This run uses the ASAP7 PDK with modified .lib files. The gates' delay, capacitance and power values were changed, so the results differ from those of the original ASAP7. The other PDK files (.lef, .gds, wire RC) are unchanged.

<file path="src/rtl/mips_defs_pkg.sv">
// Shared definitions for the multicycle MIPS control path.
// Holds the ALU operation codes driven on ALUctr, the opcode and funct
// encodings the controller recognises, and the controller state type.
package mips_defs_pkg;

    // ALU operation codes
    localparam logic [3:0] AluAdd = 4'b0010;
    localparam logic [3:0] AluSub = 4'b0110;
    localparam logic [3:0] AluOr  = 4'b0001;
    localparam logic [3:0] AluAnd = 4'b0111;
    localparam logic [3:0] AluLui = 4'b1010;

    // Opcodes (IR[31:26])
    localparam logic [5:0] OpRType = 6'b000000;
    localparam logic [5:0] OpLw    = 6'b100011;
    localparam logic [5:0] OpSw    = 6'b101011;
    localparam logic [5:0] OpAddiu = 6'b001001;
    localparam logic [5:0] OpOri   = 6'b001101;
    localparam logic [5:0] OpLui   = 6'b001111;
    localparam logic [5:0] OpBeq   = 6'b000100;
    localparam logic [5:0] OpJ     = 6'b000010;

    // R-type funct codes (IR[5:0])
    localparam logic [5:0] FunctAdd  = 6'b100000;
    localparam logic [5:0] FunctAddu = 6'b100001;
    localparam logic [5:0] FunctSub  = 6'b100010;
    localparam logic [5:0] FunctSubu = 6'b100011;
    localparam logic [5:0] FunctAnd  = 6'b100100;
    localparam logic [5:0] FunctOr   = 6'b100101;

    typedef enum logic [3:0] {
        StIdle,
        StFetch,
        StDecode,
        StMemAddr,
        StMemRd,
        StMemWb,
        StMemWr,
        StRExec,
        StRWb,
        StIExec,
        StIWb,
        StBranch,
        StJump
    } state_e;

endpackage

</file>
<file path="src/rtl/mips_alu_dec.sv">
// ALU control decoder for the multicycle MIPS controller.
// Maps the current controller state plus op/funct onto the ALU operation and
// immediate extension mode, and reports whether op/funct is a supported
// instruction.
//   state_i    : current controller state
//   op_i       : IR[31:26]
//   funct_i    : IR[5:0]
//   alu_ctr_o  : ALU operation code (add unless the state needs otherwise)
//   ext_op_o   : 1 = sign-extend immediate, 0 = zero-extend
//   op_legal_o : op (and funct for R-type) is supported
module mips_alu_dec
    import mips_defs_pkg::*;
(
    input  state_e     state_i,
    input  logic [5:0] op_i,
    input  logic [5:0] funct_i,
    output logic [3:0] alu_ctr_o,
    output logic       ext_op_o,
    output logic       op_legal_o
);

    logic [3:0] r_ctr;
    logic       r_legal;
    logic [3:0] i_ctr;
    logic       i_ext;

    // R-type funct decode
    always_comb begin
        r_ctr   = AluAdd;
        r_legal = 1'b1;
        case (funct_i)
            FunctAdd, FunctAddu: r_ctr = AluAdd;
            FunctSub, FunctSubu: r_ctr = AluSub;
            FunctAnd:            r_ctr = AluAnd;
            FunctOr:             r_ctr = AluOr;
            default:             r_legal = 1'b0;
        endcase
    end

    // I-type op decode; logical immediates are zero-extended
    always_comb begin
        i_ctr = AluAdd;
        i_ext = 1'b1;
        case (op_i)
            OpOri: begin
                i_ctr = AluOr;
                i_ext = 1'b0;
            end
            OpLui: begin
                i_ctr = AluLui;
                i_ext = 1'b0;
            end
            default: ;
        endcase
    end

    always_comb begin
        op_legal_o = 1'b0;
        case (op_i)
            OpRType:                                      op_legal_o = r_legal;
            OpLw, OpSw, OpAddiu, OpOri, OpLui, OpBeq, OpJ: op_legal_o = 1'b1;
            default:                                      op_legal_o = 1'b0;
        endcase
    end

    always_comb begin
        alu_ctr_o = AluAdd;
        ext_op_o  = 1'b0;
        case (state_i)
            StDecode, StMemAddr: ext_op_o = 1'b1;
            StRExec:             alu_ctr_o = r_ctr;
            StIExec: begin
                alu_ctr_o = i_ctr;
                ext_op_o  = i_ext;
            end
            StBranch:            alu_ctr_o = AluSub;
            default: ;
        endcase
    end

endmodule

</file>
<file path="src/rtl/mips_mc_ctrl.sv">
// Multicycle MIPS control FSM.
// Sequences fetch/decode/execute/memory/writeback and drives the ALU control,
// datapath selects and write enables. Memory states wait for mem_rdy with a
// bounded wait counter; a timeout raises bus_err and abandons the instruction.
//   clk, rst        : clock, asynchronous active-high reset
//   op, funct, zero : IR fields and ALU zero flag
//   mem_rdy         : memory access complete this cycle
//   ALUctr, alu_src_a, alu_src_b, ext_op           : ALU control
//   pc_we, pc_src, iord, mem_req, mem_we, ir_we    : PC / memory / IR control
//   reg_we, reg_dst, mem_to_reg                    : register file control
//   illegal, bus_err                               : single-cycle error pulses
module mips_mc_ctrl
    import mips_defs_pkg::*;
#(
    parameter int unsigned MEM_WAIT_MAX = 16,
    parameter int unsigned WAIT_W       = 5
) (
    input  logic       clk,
    input  logic       rst,
    input  logic [5:0] op,
    input  logic [5:0] funct,
    input  logic       zero,
    input  logic       mem_rdy,
    output logic [3:0] ALUctr,
    output logic       alu_src_a,
    output logic [1:0] alu_src_b,
    output logic       ext_op,
    output logic       pc_we,
    output logic [1:0] pc_src,
    output logic       iord,
    output logic       mem_req,
    output logic       mem_we,
    output logic       ir_we,
    output logic       reg_we,
    output logic       reg_dst,
    output logic       mem_to_reg,
    output logic       illegal,
    output logic       bus_err
);

    state_e            state_q, state_d;
    logic [WAIT_W-1:0] wait_cnt_q, wait_cnt_d;
    logic              in_mem;
    logic              timeout;
    logic              op_legal;
    logic [3:0]        dec_alu_ctr;
    logic              dec_ext_op;

    mips_alu_dec u_alu_dec (
        .state_i    (state_q),
        .op_i       (op),
        .funct_i    (funct),
        .alu_ctr_o  (dec_alu_ctr),
        .ext_op_o   (dec_ext_op),
        .op_legal_o (op_legal)
    );

    assign in_mem  = (state_q == StFetch) || (state_q == StMemRd) || (state_q == StMemWr);
    assign timeout = in_mem && !mem_rdy && (wait_cnt_q == WAIT_W'(MEM_WAIT_MAX));

    // Every non-waiting cycle leaves the counter at zero, so entry into a
    // memory state always starts a fresh count.
    always_comb begin
        wait_cnt_d = '0;
        if (in_mem && !mem_rdy && !timeout) begin
            wait_cnt_d = wait_cnt_q + WAIT_W'(1);
        end
    end

    always_comb begin
        state_d = state_q;
        case (state_q)
            StIdle:  state_d = StFetch;
            StFetch: begin
                if (mem_rdy) begin
                    state_d = StDecode;
                end
            end
            StDecode: begin
                state_d = StFetch;
                if (op_legal) begin
                    case (op)
                        OpLw, OpSw:            state_d = StMemAddr;
                        OpRType:               state_d = StRExec;
                        OpAddiu, OpOri, OpLui: state_d = StIExec;
                        OpBeq:                 state_d = StBranch;
                        OpJ:                   state_d = StJump;
                        default:               state_d = StFetch;
                    endcase
                end
            end
            StMemAddr: state_d = (op == OpSw) ? StMemWr : StMemRd;
            StMemRd: begin
                if (mem_rdy) begin
                    state_d = StMemWb;
                end else if (timeout) begin
                    state_d = StFetch;
                end
            end
            StMemWr: begin
                if (mem_rdy || timeout) begin
                    state_d = StFetch;
                end
            end
            StRExec:  state_d = StRWb;
            StIExec:  state_d = StIWb;
            StMemWb, StRWb, StIWb, StBranch, StJump: state_d = StFetch;
            default:  state_d = StIdle;
        endcase
    end

    always_comb begin
        ALUctr     = dec_alu_ctr;
        ext_op     = dec_ext_op;
        alu_src_a  = 1'b0;
        alu_src_b  = 2'b00;
        pc_we      = 1'b0;
        pc_src     = 2'b00;
        iord       = 1'b0;
        mem_req    = 1'b0;
        mem_we     = 1'b0;
        ir_we      = 1'b0;
        reg_we     = 1'b0;
        reg_dst    = 1'b0;
        mem_to_reg = 1'b0;
        illegal    = 1'b0;
        bus_err    = timeout;
        case (state_q)
            StFetch: begin
                mem_req   = !timeout;
                alu_src_b = 2'b01;
                ir_we     = mem_rdy;
                pc_we     = mem_rdy;
            end
            StDecode: begin
                alu_src_b = 2'b11;
                illegal   = !op_legal;
            end
            StMemAddr: begin
                alu_src_a = 1'b1;
                alu_src_b = 2'b10;
            end
            StMemRd: begin
                mem_req = !timeout;
                iord    = 1'b1;
            end
            StMemWb: begin
                reg_we     = 1'b1;
                mem_to_reg = 1'b1;
            end
            StMemWr: begin
                mem_req = !timeout;
                mem_we  = !timeout;
                iord    = 1'b1;
            end
            StRExec: alu_src_a = 1'b1;
            StRWb: begin
                reg_we  = 1'b1;
                reg_dst = 1'b1;
            end
            StIExec: begin
                alu_src_a = 1'b1;
                alu_src_b = 2'b10;
            end
            StIWb:   reg_we = 1'b1;
            StBranch: begin
                alu_src_a = 1'b1;
                pc_src    = 2'b01;
                pc_we     = zero;
            end
            StJump: begin
                pc_src = 2'b10;
                pc_we  = 1'b1;
            end
            default: ;
        endcase
    end

    always_ff @(posedge clk or posedge rst) begin
        if (rst) begin
            state_q    <= StIdle;
            wait_cnt_q <= '0;
        end else begin
            state_q    <= state_d;
            wait_cnt_q <= wait_cnt_d;
        end
    end

endmodule
</file>
<file path="config.mk">
export PLATFORM = asap7
export DESIGN_NAME = mips_mc_ctrl
export DESIGN_NICKNAME = d
export VERILOG_FILES = /design/src/rtl/mips_defs_pkg.sv /design/src/rtl/mips_alu_dec.sv /design/src/rtl/mips_mc_ctrl.sv
export SDC_FILE = /design/constraint.sdc
export NUM_CORES = 1
export LEC_CHECK = 0
export BUFFER_PORTS_ARGS = -buffer_cell BUFx2_ASAP7_75t_R
export CAP_MARGIN = 25
export CORE_ASPECT_RATIO = 1.1
export CORE_MARGIN = 1.2
export CORE_UTILIZATION = 57
export CORNER = TC
export DETAILED_ROUTE_END_ITERATION = 8
export PLACE_DENSITY = 0.87
export SETUP_SLACK_MARGIN = 30.0
export SYNTH_ARGS = -nofsm -noshare
export SYNTH_HDL_FRONTEND = slang
export SYNTH_SLANG_ARGS = --single-unit
export TC_NLDM_LIB_FILES = /design/modified/asap7sc7p5t_AO_RVT_TT_nldm_211120.lib /design/modified/asap7sc7p5t_INVBUF_RVT_TT_nldm_220122.lib /design/modified/asap7sc7p5t_OA_RVT_TT_nldm_211120.lib /design/modified/asap7sc7p5t_SIMPLE_RVT_TT_nldm_211120.lib /design/modified/asap7sc7p5t_SEQ_RVT_TT_nldm_220123.lib
</file>
<file path="constraint.sdc">
# times in ps, capacitances in fF
create_clock -name clk -period 530 [get_ports clk]
set_input_delay 0 -clock clk [delete_from_list [all_inputs] [get_ports clk]]
set_output_delay 0 -clock clk [all_outputs]
set_load 3 [all_outputs]
</file>
<file path="asap7_excerpts/config.mk">
# From asap7/config.mk (excerpt)
# A value set with ?= is a default, which the design's own settings replace.
export DONT_USE_CELLS          = *x1p*_ASAP7* *xp*_ASAP7*
export DONT_USE_CELLS          += SDF* ICG*
export MIN_ROUTING_LAYER       ?= M2
export MIN_CLK_ROUTING_LAYER   ?= M4
export MAX_ROUTING_LAYER       ?= M7
</file>
<file path="asap7_excerpts/tech.lef">
# From asap7/lef/asap7_tech_1x_201209.lef (excerpt)
LAYER M1
  TYPE ROUTING ;
  DIRECTION VERTICAL ;
  PITCH 0.036 ;
  WIDTH 0.018 ;
END M1
LAYER M2
  TYPE ROUTING ;
  DIRECTION HORIZONTAL ;
  WIDTH 0.018 ;
  PITCH 0.045 0.036 ;
END M2
LAYER M3
  TYPE ROUTING ;
  DIRECTION VERTICAL ;
  PITCH 0.036 ;
  WIDTH 0.018 ;
END M3
LAYER M4
  TYPE ROUTING ;
  DIRECTION HORIZONTAL ;
  PITCH 0.048 ;
  WIDTH 0.024 ;
END M4
LAYER M5
  TYPE ROUTING ;
  DIRECTION VERTICAL ;
  PITCH 0.048 ;
  WIDTH 0.024 ;
END M5
LAYER M6
  TYPE ROUTING ;
  DIRECTION HORIZONTAL ;
  PITCH 0.064 ;
  WIDTH 0.032 ;
END M6
LAYER M7
  TYPE ROUTING ;
  DIRECTION VERTICAL ;
  PITCH 0.064 ;
  WIDTH 0.032 ;
  TYPE ROUTING ;
  DIRECTION VERTICAL ;
END M7
# From asap7/lef/asap7sc7p5t_28_R_1x_220121a.lef (excerpt)
SITE asap7sc7p5t
  CLASS CORE ;
  SIZE 0.054 BY 0.270 ;
END asap7sc7p5t
</file>
<file path="asap7_excerpts/setRC.tcl">
# From asap7/setRC.tcl (excerpt)
# kohm/um and fF/um, for estimates until the routed wires are extracted.
set_layer_rc -layer M2 -resistance 4.62311E-02 -capacitance 1.84542E-01
set_layer_rc -layer M3 -resistance 3.63251E-02 -capacitance 1.53955E-01
set_layer_rc -layer M4 -resistance 2.03083E-02 -capacitance 1.89434E-01
set_layer_rc -layer M5 -resistance 1.93005E-02 -capacitance 1.71593E-01
set_layer_rc -layer M6 -resistance 1.18619E-02 -capacitance 1.76146E-01
set_layer_rc -layer M7 -resistance 1.25311E-02 -capacitance 1.47030E-01
set_wire_rc -signal -resistance 3.23151E-02 -capacitance 1.73323E-01
set_wire_rc -clock -resistance 5.13971E-02 -capacitance 1.44549E-01
</file>
<file path="asap7_excerpts/modified/cells.lib">
/* Modified .lib (not the original ASAP7 values) */
/* An excerpt, not the whole library; the values are the modified ones that the flow read. Cells:
   for some kinds of gate, the type with the most total area after synthesis of run 1. It also
   covers part of the worst setup path after synthesis of run 1. Delay tables are given for some
   arcs of that path, cut to the rows and columns near its slews and loads. Of an arc's conditions,
   only those that set its delay on the path are kept. The other tables are samples, cut to their
   first index points. Units and nominal conditions, the same in each file, are given once. Other
   cells, attributes and tables are omitted. */
/* /design/modified/asap7sc7p5t_AO_RVT_TT_nldm_211120.lib (modified) */
library (asap7sc7p5t_AO_RVT_TT_nldm_211120) {
  delay_model : table_lookup;
  capacitive_load_unit (1,ff);
  leakage_power_unit : "1pW";
  time_unit : "1ps";
  voltage_unit : "1V";
  nom_voltage : 0.7;
  lu_table_template (delay_template_7x7_x1) {
    variable_1 : input_net_transition;
    variable_2 : total_output_net_capacitance;
  }
  cell (AO21x1_ASAP7_75t_R) {
    area : 0.08748;
    leakage_power () {
      value : 303.332;
    }
    pin (Y) {
      direction : output;
      function : "(A1 * A2) + (B)";
    }
    pin (A1) {
      direction : input;
      capacitance : 0.4337;
    }
    pin (A2) {
      direction : input;
      capacitance : 0.444616;
    }
    pin (B) {
      direction : input;
      capacitance : 0.445175;
    }
  }
  cell (AO22x1_ASAP7_75t_R) {
    area : 0.13122;
    pin (Y) {
      direction : output;
      function : "(A1 * A2) + (B1 * B2)";
      timing () {
        related_pin : "B1";
        timing_sense : positive_unate;
        timing_type : combinational;
        when : "(!A1 * A2 * B2)";
        cell_fall (delay_template_7x7_x1) {
          index_1 ("10, 20");
          index_2 ("0.72, 1.44");
          values ( \
            "32.9267, 37.0958", \
            "37.1093, 41.282" \
          );
        }
      }
    }
    pin (A1) {
      direction : input;
      capacitance : 0.291163;
    }
    pin (A2) {
      direction : input;
      capacitance : 0.318689;
    }
    pin (B1) {
      direction : input;
      capacitance : 0.309607;
    }
    pin (B2) {
      direction : input;
      capacitance : 0.330285;
    }
  }
}
/* /design/modified/asap7sc7p5t_INVBUF_RVT_TT_nldm_220122.lib (modified) */
library (asap7sc7p5t_INVBUF_RVT_TT_nldm_211120) {
  lu_table_template (delay_template_7x7_x1) {
    variable_1 : input_net_transition;
    variable_2 : total_output_net_capacitance;
  }
  cell (BUFx2_ASAP7_75t_R) {
    area : 0.0729;
    leakage_power () {
      value : 188.268;
    }
    pin (Y) {
      direction : output;
      function : "A";
      timing () {
        related_pin : "A";
        timing_sense : positive_unate;
        timing_type : combinational;
        cell_fall (delay_template_7x7_x1) {
          index_1 ("5, 10, 20");
          index_2 ("1.44, 2.88");
          values ( \
            "14.2211, 16.5686", \
            "15.5188, 17.883", \
            "18.3524, 20.6507" \
          );
        }
      }
    }
    pin (A) {
      direction : input;
      capacitance : 0.384681;
    }
  }
  cell (INVx1_ASAP7_75t_R) {
    area : 0.04374;
    leakage_power () {
      value : 131.478;
    }
    pin (Y) {
      direction : output;
      function : "!A";
      timing () {
        related_pin : "A";
        timing_sense : negative_unate;
        timing_type : combinational;
        cell_rise (delay_template_7x7_x1) {
          index_1 ("5, 10");
          index_2 ("0.72, 1.44");
          values ( \
            "7.94322, 11.3174", \
            "10.0043, 13.3583" \
          );
        }
      }
    }
    pin (A) {
      direction : input;
      capacitance : 0.60133;
    }
  }
}
/* /design/modified/asap7sc7p5t_OA_RVT_TT_nldm_211120.lib (modified) */
library (asap7sc7p5t_OA_RVT_TT_nldm_211120) {
  lu_table_template (delay_template_7x7_x1) {
    variable_1 : input_net_transition;
    variable_2 : total_output_net_capacitance;
  }
  power_lut_template (power_template_7x7_x1) {
    variable_1 : input_transition_time;
    variable_2 : total_output_net_capacitance;
  }
  cell (OAI21x1_ASAP7_75t_R) {
    area : 0.11664;
    leakage_power () {
      value : 217.132;
    }
    pin (Y) {
      direction : output;
      function : "(!A1 * !A2) + (!B)";
      timing () {
        related_pin : "A1";
        timing_sense : negative_unate;
        timing_type : combinational;
        cell_rise (delay_template_7x7_x1) {
          index_1 ("5, 10, 20");
          index_2 ("0.72, 1.44");
          values ( \
            "9.19512, 11.7314", \
            "10.5453, 13.107", \
            "13.3457, 16.0405" \
          );
        }
      }
      internal_power () {
        related_pin : "B";
        when : "(!A1 * A2)";
        rise_power (power_template_7x7_x1) {
          index_1 ("5, 10, 20");
          index_2 ("0.72, 1.44, 2.88");
          values ( \
            "0.353617, 0.357415, 0.363517", \
            "0.343316, 0.350195, 0.352695", \
            "0.33884, 0.340851, 0.348781" \
          );
        }
      }
    }
    pin (A1) {
      direction : input;
      capacitance : 0.878796;
    }
    pin (A2) {
      direction : input;
      capacitance : 0.752473;
    }
    pin (B) {
      direction : input;
      capacitance : 0.988045;
    }
  }
}
/* /design/modified/asap7sc7p5t_SIMPLE_RVT_TT_nldm_211120.lib (modified) */
library (asap7sc7p5t_SIMPLE_RVT_TT_nldm_211120) {
  lu_table_template (delay_template_7x7_x1) {
    variable_1 : input_net_transition;
    variable_2 : total_output_net_capacitance;
  }
  power_lut_template (power_template_7x7_x1) {
    variable_1 : input_transition_time;
    variable_2 : total_output_net_capacitance;
  }
  cell (AND2x2_ASAP7_75t_R) {
    area : 0.08748;
    leakage_power () {
      value : 257.632;
    }
    pin (Y) {
      direction : output;
      function : "(A * B)";
      internal_power () {
        related_pin : "B";
        rise_power (power_template_7x7_x1) {
          index_1 ("5, 10, 20");
          index_2 ("1.44, 2.88");
          values ( \
            "0.150583, 0.157401", \
            "0.147675, 0.154417", \
            "0.142436, 0.146349" \
          );
        }
      }
    }
    pin (A) {
      direction : input;
      capacitance : 0.483326;
    }
    pin (B) {
      direction : input;
      capacitance : 0.526322;
    }
  }
  cell (AND3x1_ASAP7_75t_R) {
    area : 0.08748;
    pin (Y) {
      direction : output;
      function : "(A * B * C)";
      timing () {
        related_pin : "A";
        timing_sense : positive_unate;
        timing_type : combinational;
        cell_rise (delay_template_7x7_x1) {
          index_1 ("20, 40");
          index_2 ("1.44, 2.88");
          values ( \
            "43.4857, 52.9133", \
            "50.7632, 60.3103" \
          );
        }
      }
    }
    pin (A) {
      direction : input;
      capacitance : 0.589755;
    }
    pin (B) {
      direction : input;
      capacitance : 0.553015;
    }
    pin (C) {
      direction : input;
      capacitance : 0.55229;
    }
  }
  cell (NAND2x1_ASAP7_75t_R) {
    area : 0.08748;
    leakage_power () {
      value : 124.993;
    }
    pin (Y) {
      direction : output;
      function : "(!A) + (!B)";
    }
    pin (A) {
      direction : input;
      capacitance : 0.712932;
    }
    pin (B) {
      direction : input;
      capacitance : 0.713038;
    }
  }
  cell (NAND3x1_ASAP7_75t_R) {
    area : 0.16038;
    pin (Y) {
      direction : output;
      function : "(!A) + (!B) + (!C)";
      timing () {
        related_pin : "C";
        timing_sense : negative_unate;
        timing_type : combinational;
        cell_fall (delay_template_7x7_x1) {
          index_1 ("20, 40");
          index_2 ("0.72, 1.44, 2.88");
          values ( \
            "16.4583, 19.5397, 25.348", \
            "19.666, 23.1441, 29.5327" \
          );
        }
      }
    }
    pin (A) {
      direction : input;
      capacitance : 0.931378;
    }
    pin (B) {
      direction : input;
      capacitance : 0.907438;
    }
    pin (C) {
      direction : input;
      capacitance : 0.86976;
    }
  }
  cell (NOR2x1_ASAP7_75t_R) {
    area : 0.08748;
    leakage_power () {
      value : 136.224;
    }
    pin (Y) {
      direction : output;
      function : "(!A * !B)";
      timing () {
        related_pin : "A";
        timing_sense : negative_unate;
        timing_type : combinational;
        cell_rise (delay_template_7x7_x1) {
          index_1 ("5, 10, 20");
          index_2 ("0.72, 1.44, 2.88");
          values ( \
            "13.3894, 17.437, 25.4109", \
            "15.5586, 19.6382, 27.6535", \
            "19.0027, 23.5422, 31.6005" \
          );
        }
      }
    }
    pin (A) {
      direction : input;
      capacitance : 0.730993;
    }
    pin (B) {
      direction : input;
      capacitance : 0.742541;
    }
  }
  cell (OR3x1_ASAP7_75t_R) {
    area : 0.08748;
    leakage_power () {
      value : 168.925;
    }
    pin (Y) {
      direction : output;
      function : "(A) + (B) + (C)";
      timing () {
        related_pin : "A";
        timing_sense : positive_unate;
        timing_type : combinational;
        cell_fall (delay_template_7x7_x1) {
          index_1 ("5, 10, 20");
          index_2 ("0.72, 1.44");
          values ( \
            "33.9845, 38.7293", \
            "35.357, 40.1033", \
            "39.1458, 43.8806" \
          );
        }
      }
    }
    pin (A) {
      direction : input;
      capacitance : 0.526443;
    }
    pin (B) {
      direction : input;
      capacitance : 0.492225;
    }
    pin (C) {
      direction : input;
      capacitance : 0.49248;
    }
  }
  cell (TIEHIx1_ASAP7_75t_R) {
    area : 0.04374;
    leakage_power () {
      value : 1.17496;
    }
    pin (H) {
      direction : output;
      function : "1";
    }
  }
  cell (XOR2x2_ASAP7_75t_R) {
    area : 0.16038;
    leakage_power () {
      value : 327.834;
    }
    pin (Y) {
      direction : output;
      function : "(A * !B) + (!A * B)";
      timing () {
        related_pin : "A";
        timing_sense : positive_unate;
        timing_type : combinational;
        when : "!B";
        cell_rise (delay_template_7x7_x1) {
          index_1 ("5, 10, 20");
          index_2 ("1.44, 2.88");
          values ( \
            "20.8296, 24.3622", \
            "21.9204, 25.4506", \
            "23.9429, 27.4567" \
          );
        }
      }
    }
    pin (A) {
      direction : input;
      capacitance : 0.745878;
    }
    pin (B) {
      direction : input;
      capacitance : 0.787345;
    }
  }
}
/* /design/modified/asap7sc7p5t_SEQ_RVT_TT_nldm_220123.lib (modified) */
library (asap7sc7p5t_SEQ_RVT_TT_nldm_220123) {
  lu_table_template (delay_template_7x7) {
    variable_1 : input_net_transition;
    variable_2 : total_output_net_capacitance;
  }
  power_lut_template (passive_power_template_7x1) {
    variable_1 : input_transition_time;
  }
  cell (DFFASRHQNx1_ASAP7_75t_R) {
    area : 0.37908;
    leakage_power () {
      value : 539.598;
    }
    pin (QN) {
      direction : output;
      function : "IQN";
      timing () {
        related_pin : "CLK";
        timing_sense : non_unate;
        timing_type : rising_edge;
        cell_rise (delay_template_7x7) {
          index_1 ("5, 10");
          index_2 ("2.88, 5.76");
          values ( \
            "53.9513, 65.6602", \
            "55.3862, 67.0959" \
          );
        }
      }
    }
    pin (CLK) {
      direction : input;
      capacitance : 0.374948;
      internal_power () {
        when : "(!D * !RESETN * !SETN * !QN)";
        rise_power (passive_power_template_7x1) {
          index_1 ("5, 10, 20");
          values ( \
            "0.176229, 0.174311, 0.17109" \
          );
        }
      }
    }
    pin (D) {
      direction : input;
      capacitance : 0.45496;
    }
    pin (RESETN) {
      direction : input;
      capacitance : 0.59923;
    }
    pin (SETN) {
      direction : input;
      capacitance : 0.874355;
    }
    ff (IQN,IQNN) {
      clear : "!SETN";
      clocked_on : "CLK";
      next_state : "!D";
      preset : "!RESETN";
    }
  }
}
</file>
The following results are with the modified .lib, not the original.
# Use of the excerpt's cells after synthesis of run 1
# synth_cells_by_type
cell	count	total_area_um2
DFFASRHQNx1	9	3.412
AND2x2	12	1.050
AND3x1	12	1.050
OAI21x1	7	0.816
AO21x1	9	0.787
BUFx2	9	0.656
NAND2x1	7	0.612
INVx1	11	0.481
NOR2x1	5	0.437
OR3x1	5	0.437
XOR2x2	2	0.321
AO22x1	2	0.262
NAND3x1	1	0.160
TIEHIx1	1	0.044
other types (21)	46	5.322
all cells	138	15.848

# Worst setup path after synthesis of run 1, arc by arc
# Ideal clock, no wire load.
# synth_launch
path_kind	reg-to-reg
launch_clock_arrival_ps	0.0
# synth_path_arcs
cell	arc	edge_in_out	in_slew_ps	fanout	load_cap_fF	cell_delay_ps	t_out_ps
DFFASRHQNx1	CLK to QN	rise to rise	0.0	5	3.26	54.1	54.1
AND3x1	A to Y	rise to rise	35.3	3	2.19	54.0	108.1
NAND3x1	C to Y	rise to fall	37.4	5	2.34	26.6	134.7
AND3x1	C to Y	fall to fall	30.3	1	0.52	32.9	167.7
OR3x1	A to Y	fall to fall	11.2	1	0.31	33.1	200.7
AO22x1	B1 to Y	fall to fall	12.1	1	0.38	31.9	232.6
BUFx2	A to Y	fall to fall	11.5	1	0.45	14.3	246.9
# synth_capture
arrival_ps	246.9
required_ps	523.9
setup_slack_ps	277.0

The following results are with the modified .lib, not the original.
==> results of run 1 <==
registers in the layout, summed over array words and instances (netlist names):
signal and cells:
wait_cnt_q 5, state_q 4
final cells by class:
| cell class | instances | area [sq um] |
|---|---|---|
| repair buffers | 36 | 2.624 |
| tie cells | 9 | 0.3937 |
| clock buffers | 3 | 0.2187 |
| flip-flops and latches | 9 | 3.412 |
| clock inverters | 1 | 0.05832 |
| fillers | 149 | 7.159 |
| inverters | 16 | 0.9477 |
| well taps | 38 | 1.108 |
| multi-input cells | 94 | 9.564 |
path summary, 6_finish.rpt:
kind / from / slack [ps] / end / depth (start not counted)
setup / recovery: state_q[2] / 225 / ALUctr[2] / 5
hold / removal: rst / 0.3 / wait_cnt_q[0] / 3
setup reg to reg: state_q[2] / 248 / state_q[0] / 5
hold reg to reg: wait_cnt_q[2] / 72 / wait_cnt_q[2] / 2
max in group asynchronous: rst / 513 / state_q[1] / 3
min in group clk: mem_rdy / 22 / state_q[0] / 3
worst register-to-register path, stage by stage, from the launching register on:
cell and delay (ps):
DFFASRHQNx1 82, INVx2 39, OR4x1 55, AO32x1 40, AO21x1 29, AO22x1 33
kinds of logic after synthesis:
kind of cell | synth area share
simple gates | 0.3597
buf+inv | 0.1785
compound gates | 0.2236
flops | 0.2153
xor+xnor | 0.02024
other cells | 0.002760
through the flow:
stage	power [W]	instances	utilization
floorplan	0.0001242	146	-
global placement	0.0001270	201	0.7054
detailed placement	0.0001285	201	0.7054
CTS	0.0001394	206	0.7191
global route	0.0001461	206	0.7191
finish	0.0001394	206	0.7191
power groups by stage:
stage	clock network, W	registers (W)	logic [W]
floorplan	0	0.0000203	0.000104
detailed placement	0	0.0000322	0.0000962
global placement	0	0.0000320	0.0000950
finish	0.0000109	0.0000321	0.0000963
CTS	0.0000107	0.0000320	0.0000967
global route	0.0000115	0.0000331	0.000102
synth_stat cells (2+ instances only):
master,instances
NAND2x1,7
INVx3,2
AO32x1,5
AND3x1,12
OR4x1,2
OA21x2,3
NOR2x1,5
AO22x1,2
BUFx2,9
AO21x1,9
BUFx6f,4
DFFASRHQNx1,9
AND4x1,7
OA211x2,3
BUFx3,3
AND2x2,12
OAI21x1,7
OR5x1,2
OR3x1,5
INVx1,11
OR2x2,3
OA22x2,2
XOR2x2,2
layout by cell type (no fill, tap or decap), types with 3 or more instances in the layout:
master | synthesis | routed
BUFx2 | 9 | 39
AO21x1 | 9 | 9
OR3x1 | 5 | 5
AND3x1 | 12 | 12
AND4x1 | 7 | 7
AND2x2 | 12 | 12
AO32x1 | 5 | 5
NOR2x1 | 5 | 5
OA21x2 | 3 | 3
OR2x2 | 3 | 3
NAND2x1 | 7 | 7
OAI21x1 | 7 | 7
TIEHIx1 | 1 | 9
OA211x2 | 3 | 3
INVx1 | 11 | 11
DFFASRHQNx1 | 9 | 9
metal layers:
layer | global-route usage | wire length (um)
M5 | 0.02307 | 17
M7 | 0 | 0
M4 | 0.01844 | 39
M6 | 0 | 0
M3 | 0.1383 | 155
M2 | 0.1479 | 110
==> qor.yml, run 1 <==
nets: 185
clock_tree.htree_level_count: 1
core_area_sq_um: 25.49
detailedPlace.worstSlack_ps: 253.1
outcome: "completed"
clkLatencyLatePin_ps: 29
avgSynthCellArea_sq_um: 0.1148
grt_util_all_layers: 0.06771
hpwlAfterDp_um: 262.7
switching_share: 0.5305
ys_seq_elements: 9
vias_per_cell: 6.456
setup_repair_after_global_routing_missed_its_margin: "no"
path_max_fanout: 15
grt_first_pass_wirelength_um: 535
synth.yosys.seq_area_share: 0.2153
switching_power_w: 0.00007393
timing.final.crit_period_ps: 304.7
io_buffers: 35
postCtsSetupRepairBufs: 0
share_clk_of_total_power: 0.078
gp_congestion: 0.4949
timing.setup.tns_ps: 0
final-setup-viol-count: 0
tritoncts: "built"
async_flop_share: 1.000
maxCapViolations: 0
first_global_vias: 1253
insertedDiodeCount: 0
power.internal_w: 0.00006541
crit_buf_inv: 2
hold_path.class: "in -> async"
timing.critical_path.to_type: "primary output"
combPwrFrac: 0.691
crit_path_frequent_cell: "AND4x1"
timing.final.ws_setup_ps: 225.3
yosys.area.top_type: "DFFASRHQNx1"
first_iter_violations: 36
antenna_violating_nets_left: 0
finalWirelength_um: 322
layout_worst_path_cycle_share: 0.5748
crit_arrival_ps: 305
vias: 1330
timing.critical_path.cells: "INVx2, AND4x1, AND4x1, AO21x1, BUFx2"
fp.dieH_um: 7.930
maxClockFrequency_mhz: 3282
io-pin-count: 36
yosys-top-cells-area: "DFFASRHQNx1 22%, AND2x2 6.6%, AND3x1 6.6%"
drv_slew: 0
synthDominantCellAreaShare: 0.2153
synth-main-ff-cell: "DFFASRHQNx1"
synth.cell_area_sq_um: 15.85
area_overhead_vs_synth_pct: 15.64
post_drt_wl_per_cell_um: 1.563
synthesis.instances: 138
max_slew_margin: 0.7265
power_density_nw_per_um2: 7604
numCtsBuffers: 3
skew_ps: 1.796
worst_slew_pin_slew_ps: 87.52
cts_hold_buffers: 1
critical-path-top-delay-family: "simple AND/OR/NAND/NOR gates"
fin_hold_ws_ps: 0.3291
path_class: "reg -> out"
timing_hold_violations_final: 0
timing.critical_path.required_ps: 530
die-area_sq_um: 58.90
dieWidth_um: 7.427
timing.critical_path.slowest_stage_cell: "DFFASRHQNx1"
design_area_sq_um: 18.33
row_count: 19
route.detailed.drc: 0
seqPwrFrac: 0.230
cpPeakStageDelay_ps: 81
yosysUniqueCellTypes: 35
grt-ovfl-total: 0
post_cts.resized_instances: 0
startpoint_type: "register"
firstDrtPassIters: 2
start_util: 0.6218
clock_root_cell: "BUFx2"
maximum_number_of_pins_on_one_net_before_global_route_repair: 16
cts_num_sinks: 9
synthesis.yosys.warnings: 1
clkSlewWorstSetupHoldPaths_ps: 14
power.ir.vdd_worst_v: 0.003883
cts_buffer_depth: 2
power_leakage_nw: 25.77
drive_gt1_frac: 0.4286
place_area_sq_um: 17.98
Power figures use the tool's default switching activity.
==> run 2: changes to the inputs <==
--- a/config.mk
+++ b/config.mk
@@ -9,10 +9,10 @@
 export CAP_MARGIN = 25
 export CORE_ASPECT_RATIO = 1.1
 export CORE_MARGIN = 1.2
-export CORE_UTILIZATION = 57
+export CORE_UTILIZATION = 53
 export CORNER = TC
 export DETAILED_ROUTE_END_ITERATION = 8
-export PLACE_DENSITY = 0.87
+export PLACE_DENSITY = 0.82
 export SETUP_SLACK_MARGIN = 30.0
 export SYNTH_ARGS = -nofsm -noshare
 export SYNTH_HDL_FRONTEND = slang
==> constraint.sdc (replaced) <==
# times in ps, capacitances in fF
create_clock -name clk -period 290 [get_ports clk]
set_input_delay 0 -clock clk [delete_from_list [all_inputs] [get_ports clk]]
set_output_delay 0 -clock clk [all_outputs]
set_load 3 [all_outputs]
The following results are with the modified .lib, not the original.
==> run 2 against run 1 <==
  * Sequential share of layout area is 2.1 points lower
  * Combinational power rose to 2.5 times the previous value
  * Setup slack got worse by 190 ps
  * Total power rose by 120%
  * Non-clock buffer count increased by 19
  * First-iteration DRC count increased by 78%
  * Via count up 9.4%
  * Sequential power increased by 17%
  * Clock power is 81% higher
  * Hold slack better by 0.064 ps
  * Core utilization grew 2.5 points
  * Clock skew down 0.10 ps
  * Largest cell class unchanged
  * Largest power group unchanged
==> qor.yml, run 2 (synthesis results as in run 1) <==
final-setup-viol-count: 0
worst_setup_path_startpoint: "state_q[0]"
path_max_fanout: 7
timing.critical_path.to_type: "primary output"
fp.dieH_um: 8.134
timing.final.crit_period_ps: 257.9
die-area_sq_um: 61.92
clock_root_cell: "BUFx2"
drv_slew: 0
place_area_sq_um: 18.39
path_class: "reg -> out"
clkSlewWorstSetupHoldPaths_ps: 13
most-common-layout-cells: "40 x BUFx2, 16 x BUFx3, 12 x AND2x2"
drive_gt1_frac: 0.5027
start_util: 0.5721
regToRegStartpoint: "wait_cnt_q[0]"
power_density_nw_per_um2: 14640
route.detailed.drc: 0
worst_slew_pin_slew_ps: 72.77
hold_path.class: "in -> async"
grt-ovfl-total: 0
design_area_sq_um: 20.60
nets: 204
core_area_sq_um: 27.70
insertedDiodeCount: 0
clock_tree.htree_level_count: 1
maxCapViolations: 0
regToRegSetupSlack_ps: 36
vias: 1455
tritoncts: "built"
seqPwrFrac: 0.125
post_drt_wl_per_cell_um: 1.700
layout_commonest_cell: "BUFx2"
worst-r2r-cell-count: 5
cpPeakStageDelay_ps: 46
crit_arrival_ps: 258
cp_num_cells: 6
power.ir.vdd_worst_v: 0.009010
hpwlAfterDp_um: 266.5
dieWidth_um: 7.613
max_slew_margin: 0.7726
timing.setup.tns_ps: 0
cts_num_sinks: 9
startpoint_type: "register"
timing.critical_path.cells: "BUFx6f, AND2x2, AND2x4, OA21x2, AND4x1, BUFx2"
timing.critical_path.required_ps: 290
worst_r2r_endpoint: "state_q[2]"
switching_power_w: 0.0001507
largestRegisters: "wait_cnt_q x5, state_q x4"
layout_worst_path_cycle_share: 0.8892
antenna_violating_nets_left: 0
vias_per_cell: 6.410
share_clk_of_total_power: 0.065
firstDrtPassIters: 2
grt_util_all_layers: 0.07237
clkLatencyLatePin_ps: 28
first_iter_violations: 64
io_buffers: 35
finalWirelength_um: 386
crit_buf_inv: 2
io-pin-count: 36
row_count: 20
numCtsBuffers: 3
power.internal_w: 0.0001509
area_overhead_vs_synth_pct: 29.99
maxClockFrequency_mhz: 3878
outcome: "completed"
worst_setup_endpoint: "bus_err"
skew_ps: 1.691
n_fill_cell: 159
largest_register: "wait_cnt_q"
timing.critical_path.slowest_stage_cell: "DFFASRHQNx1"
timing_hold_violations_final: 0
critical-path-top-delay-family: "simple AND/OR/NAND/NOR gates"
setup_repair_after_global_routing_missed_its_margin: "yes"
maximum_number_of_pins_on_one_net_before_global_route_repair: 13
combPwrFrac: 0.810
gp_congestion: 0.4860
largest_register_ff_count: 5
first_global_vias: 1394
grt_first_pass_wirelength_um: 597
power_leakage_nw: 30.58
switching_share: 0.4998
cts_buffer_depth: 2
## run 2: changes by cell type in the layout (fill, tap and decap cells not counted), sizes merged
cell,previous run,this run
BUF,39,59
INV,17,16
## run 2: what timing repair did
action                                 in CTS  in global routing
setup buffers                               6                  9
endpoints found under the hold margin       9                  0
gates resized for setup                     1                  4
pin swaps                                   1                  3
hold buffers                                1                  0
setup endpoints to repair                   5                  5
## run 2: cell type report
type                       count  area (sq um)  area share
multi-input combinational     94         9.929      0.4820
timing repair buffer          55         4.461      0.2166
sequential                     9         3.412      0.1656
tap                           40         1.166     0.05662
inverter                      16        0.9477     0.04600
tie                            9        0.3937     0.01911
clock buffer                   4        0.2916     0.01415
## run 2: worst min path at each step
stage | endpoint | slack (ps) | cells after the start
floorplan | state_q[0] | 1 | 1
global placement | wait_cnt_q[3] | 18 | 2
detailed placement | wait_cnt_q[3] | 19 | 2
CTS | wait_cnt_q[3] | 0.7 | 3
global route | state_q[2] | 3 | 3
finish | state_q[2] | 0.4 | 3
## run 2: stage by stage
stage               hold slack [ps]  utilization  setup slack (ps)  total power, W  instances
global route                  2.968       0.7437             23.64       0.0003161        227
detailed placement            18.51       0.6637             34.74       0.0002412        207
floorplan                     1.287            -             36.97       0.0002269        146
finish                       0.3931       0.7437             32.15       0.0003016        227
global placement              18.30       0.6637             37.85       0.0002394        207
CTS                          0.7486       0.7026             34.29       0.0002782        218
## run 2: tightest hold or removal path, stage by stage
cell and delay, ps:
BUFx2 11, BUFx2 13, INVx1 31
## run 2: layer usage
layer / up-vias / GRT usage / wire length, um
M2: 769 / 0.1477 / 131
M4: 22 / 0.01867 / 37
M7: - / 0 / 0
M3: 99 / 0.1602 / 202
M5: 0 / 0.02271 / 15
M1: 565 / - / -
M6: 0 / 0 / 0
## run 2: power groups by stage
stage / logic [W] / clock network (W) / registers [W]
CTS: 0.000222 / 0.0000194 / 0.0000369
detailed placement: 0.000197 / 0 / 0.0000443
global placement: 0.000196 / 0 / 0.0000437
global route: 0.000257 / 0.0000211 / 0.0000384
floorplan: 0.000190 / 0 / 0.0000371
finish: 0.000244 / 0.0000197 / 0.0000377
==> run 3: changes to the inputs <==
--- a/config.mk
+++ b/config.mk
@@ -12,9 +12,11 @@
 export CORE_UTILIZATION = 53
 export CORNER = TC
 export DETAILED_ROUTE_END_ITERATION = 8
-export PLACE_DENSITY = 0.82
+export PLACE_DENSITY = 0.81
 export SETUP_SLACK_MARGIN = 30.0
 export SYNTH_ARGS = -nofsm -noshare
 export SYNTH_HDL_FRONTEND = slang
+export SYNTH_HIERARCHICAL = 1
+export SYNTH_MINIMUM_KEEP_SIZE = 0
 export SYNTH_SLANG_ARGS = --single-unit
 export TC_NLDM_LIB_FILES = /design/modified/asap7sc7p5t_AO_RVT_TT_nldm_211120.lib /design/modified/asap7sc7p5t_INVBUF_RVT_TT_nldm_220122.lib /design/modified/asap7sc7p5t_OA_RVT_TT_nldm_211120.lib /design/modified/asap7sc7p5t_SIMPLE_RVT_TT_nldm_211120.lib /design/modified/asap7sc7p5t_SEQ_RVT_TT_nldm_220123.lib
The following results are with the modified .lib, not the original.
==> run 3 against run 2 <==
  * Core utilization up 19 points
  * Clock-buffer cell count down 1
  * Non-clock buffer count up 34
  * Sequential share of layout area down 3.5 points
  * Clock power down 3%
  * Fmax down 8.8%
  * Global-route usage up 1.5 points
  * Critical endpoint is now state_q[1]
==> qor.yml, run 3 <==
start_util: 0.5781
grt_first_pass_wirelength_um: 713
combPwrFrac: 0.854
synthesis.yosys.warnings: 33
timing.setup.tns_ps: 0
first_global_vias: 1681
vias_per_cell: 6.534
core_area_sq_um: 27.99
switching_share: 0.5233
skew_ps: 2.230
timing.final.crit_period_ps: 282.8
largest_register: "wait_cnt_q"
synthDominantCellAreaShare: 0.2108
cpPeakStageDelay_ps: 57
io_buffers: 35
die-area_sq_um: 62.84
outcome: "completed"
synth_comb_area_leader: "simple AND/OR/NAND/NOR gates"
largestRegisters: "wait_cnt_q x5, state_q x4"
layout_worst_path_cycle_share: 0.9752
post_drt_wl_per_cell_um: 1.943
timing_hold_violations_final: 0
timing.final.ws_setup_ps: 7.179
grt_util_all_layers: 0.08750
hpwlAfterDp_um: 332.1
startpoint_type: "primary input"
power_leakage_nw: 40.94
yosys-top-cells-area: "DFFASRHQNx1 21%, NAND2x1 8.1%, AND4x1 6.9%"
power.ir.vdd_worst_v: 0.007646
timing.critical_path.slowest_stage_cell: "AND5x2"
hold_path.class: "in -> async"
cts_num_sinks: 9
synth-compound-area-share: 0.1937
finish.utilization: 0.9359
n_fill_cell: 71
finalWirelength_um: 542
layout_commonest_cell: "BUFx3"
yosys.area.top_type: "DFFASRHQNx1"
synth.most_common_cell: "INVx1"
most-common-layout-cells: "49 x BUFx3, 33 x BUFx2, 14 x NAND2x1"
numCtsBuffers: 3
crit_arrival_ps: 297
yosys.area_share.xor_xnor: 0.02973
timing.critical_path.required_ps: 304
largest_register_ff_count: 5
maximum_number_of_pins_on_one_net_before_global_route_repair: 13
maxClockFrequency_mhz: 3536
synth.top_cells.by_count: "19 x INVx1, 15 x NAND2x1, 11 x AND4x1"
dieWidth_um: 7.668
avgSynthCellArea_sq_um: 0.1101
power.internal_w: 0.0001790
synth-adder-area-share: 0
synth-main-ff-cell: "DFFASRHQNx1"
io-pin-count: 36
area_overhead_vs_synth_pct: 61.89
ys_seq_elements: 9
place_area_sq_um: 22.10
synthesis.instances: 147
path_class: "in -> reg"
setup_repair_after_global_routing_missed_its_margin: "yes"
antenna_violating_nets_left: 0
nets: 256
clkSlewWorstSetupHoldPaths_ps: 14
grt-ovfl-total: 0
synth.cell_area_sq_um: 16.18
power_density_nw_per_um2: 14340
tritoncts: "built"
max_slew_margin: 0.7716
crit_path_frequent_cell: "AND5x2"
cts_buffer_depth: 2
detailedPlace.worstSlack_ps: -16.49
route.detailed.drc: 0
timing.critical_path.to_type: "register"
clkLatencyLatePin_ps: 29
worst_slew_pin_slew_ps: 73.08
share_clk_of_total_power: 0.051
clock_tree.htree_level_count: 1
synth.yosys.seq_area_share: 0.2108
vias: 1823
switching_power_w: 0.0001966
fp.dieH_um: 8.195
insertedDiodeCount: 0
gp_congestion: 0.4983
row_count: 20
final-setup-viol-count: 0
async_flop_share: 1.000
drv_slew: 0
timing.critical_path.cells: "BUFx12f, NOR2x2, OA21x2, AND5x2, OR3x2, AND5x2, AND4x1, OR4x1, AND2x4"
design_area_sq_um: 26.20
seqPwrFrac: 0.095
maxCapViolations: 0
clock_root_cell: "BUFx2"
yosysUniqueCellTypes: 36
synthSimpleGateAreaFrac: 0.4405
firstDrtPassIters: 4
drive_gt1_frac: 0.5690
first_iter_violations: 49
path_max_fanout: 3
-- run 3: area by class of cell --
cell class	count	area, sq um	area share
timing repair buffer	89	8.136	0.3105
timing repair inverter	1	0.08748	0.003339
sequential	9	3.412	0.1302
multi-input combinational	104	11.37	0.4341
tap	40	1.166	0.04452
inverter	23	1.356	0.05175
clock inverter	1	0.05832	0.002226
tie	9	0.3937	0.01503
clock buffer	3	0.2187	0.008347
-- run 3: what timing repair did --
action	in CTS	in global routing
endpoints found under the setup margin	8	9
resized for setup	26	8
pin swaps	10	5
gates cloned	0	1
hold endpoints to repair	9	0
setup buffers	12	16
hold buffers	2	0
-- run 3: kinds of logic after synthesis --
kind of cell / after synthesis
AO/OA/AOI/OAI: 27
AND/OR/NAND/NOR: 74
flip-flops: 9
other: 1
buffers and inverters: 33
XOR/XNOR: 3
-- run 3: per-stage QoR --
stage	power [W]	instances	hold slack [ps]
CTS	0.0003308	262	11.83
detailed placement	0.0002805	244	18.98
finish	0.0003756	279	12.15
global placement	0.0002752	244	18.23
global route	0.0003895	279	11.98
floorplan	0.0002285	155	1.287
-- run 3: per-layer routing --
metal	routed length (um)	share of wire	global-route usage	vias to the layer above
M7	0	0	0	-
M6	0	0	0	0
M5	34	0.063	0.04943	0
M4	46	0.085	0.02165	32
M3	290	0.54	0.1958	128
M2	171	0.32	0.1568	974
M1	-	-	-	689
-- run 3: worst paths after layout --
check,from,depth (start not counted),endpoint,slack (ps)
worst max-delay path,op[5],9,state_q[1],7
worst min-delay path,rst,4,state_q[0],12
worst max register to register,state_q[1],7,state_q[1],16
worst min register to register,wait_cnt_q[2],2,wait_cnt_q[4],73
max in group asynchronous,rst,4,wait_cnt_q[1],261
min in group clk,op[5],4,state_q[3],37
-- run 3: power groups by stage --
stage | combinational [W] | sequential, W | clock [W]
after floorplan | 0.000191 | 0.0000377 | 0
after CTS | 0.000274 | 0.0000383 | 0.0000190
after global placement | 0.000236 | 0.0000391 | 0
after global routing | 0.000332 | 0.0000364 | 0.0000210
final | 0.000321 | 0.0000358 | 0.0000191
after detailed placement | 0.000242 | 0.0000389 | 0
-- run 3: critical path, delay by kind of cell --
kind / cells / cell delay (ps)
AO/OA/AOI/OAI: 1 / 21
buffers and inverters: 1 / 10
AND/OR/NAND/NOR: 7 / 265
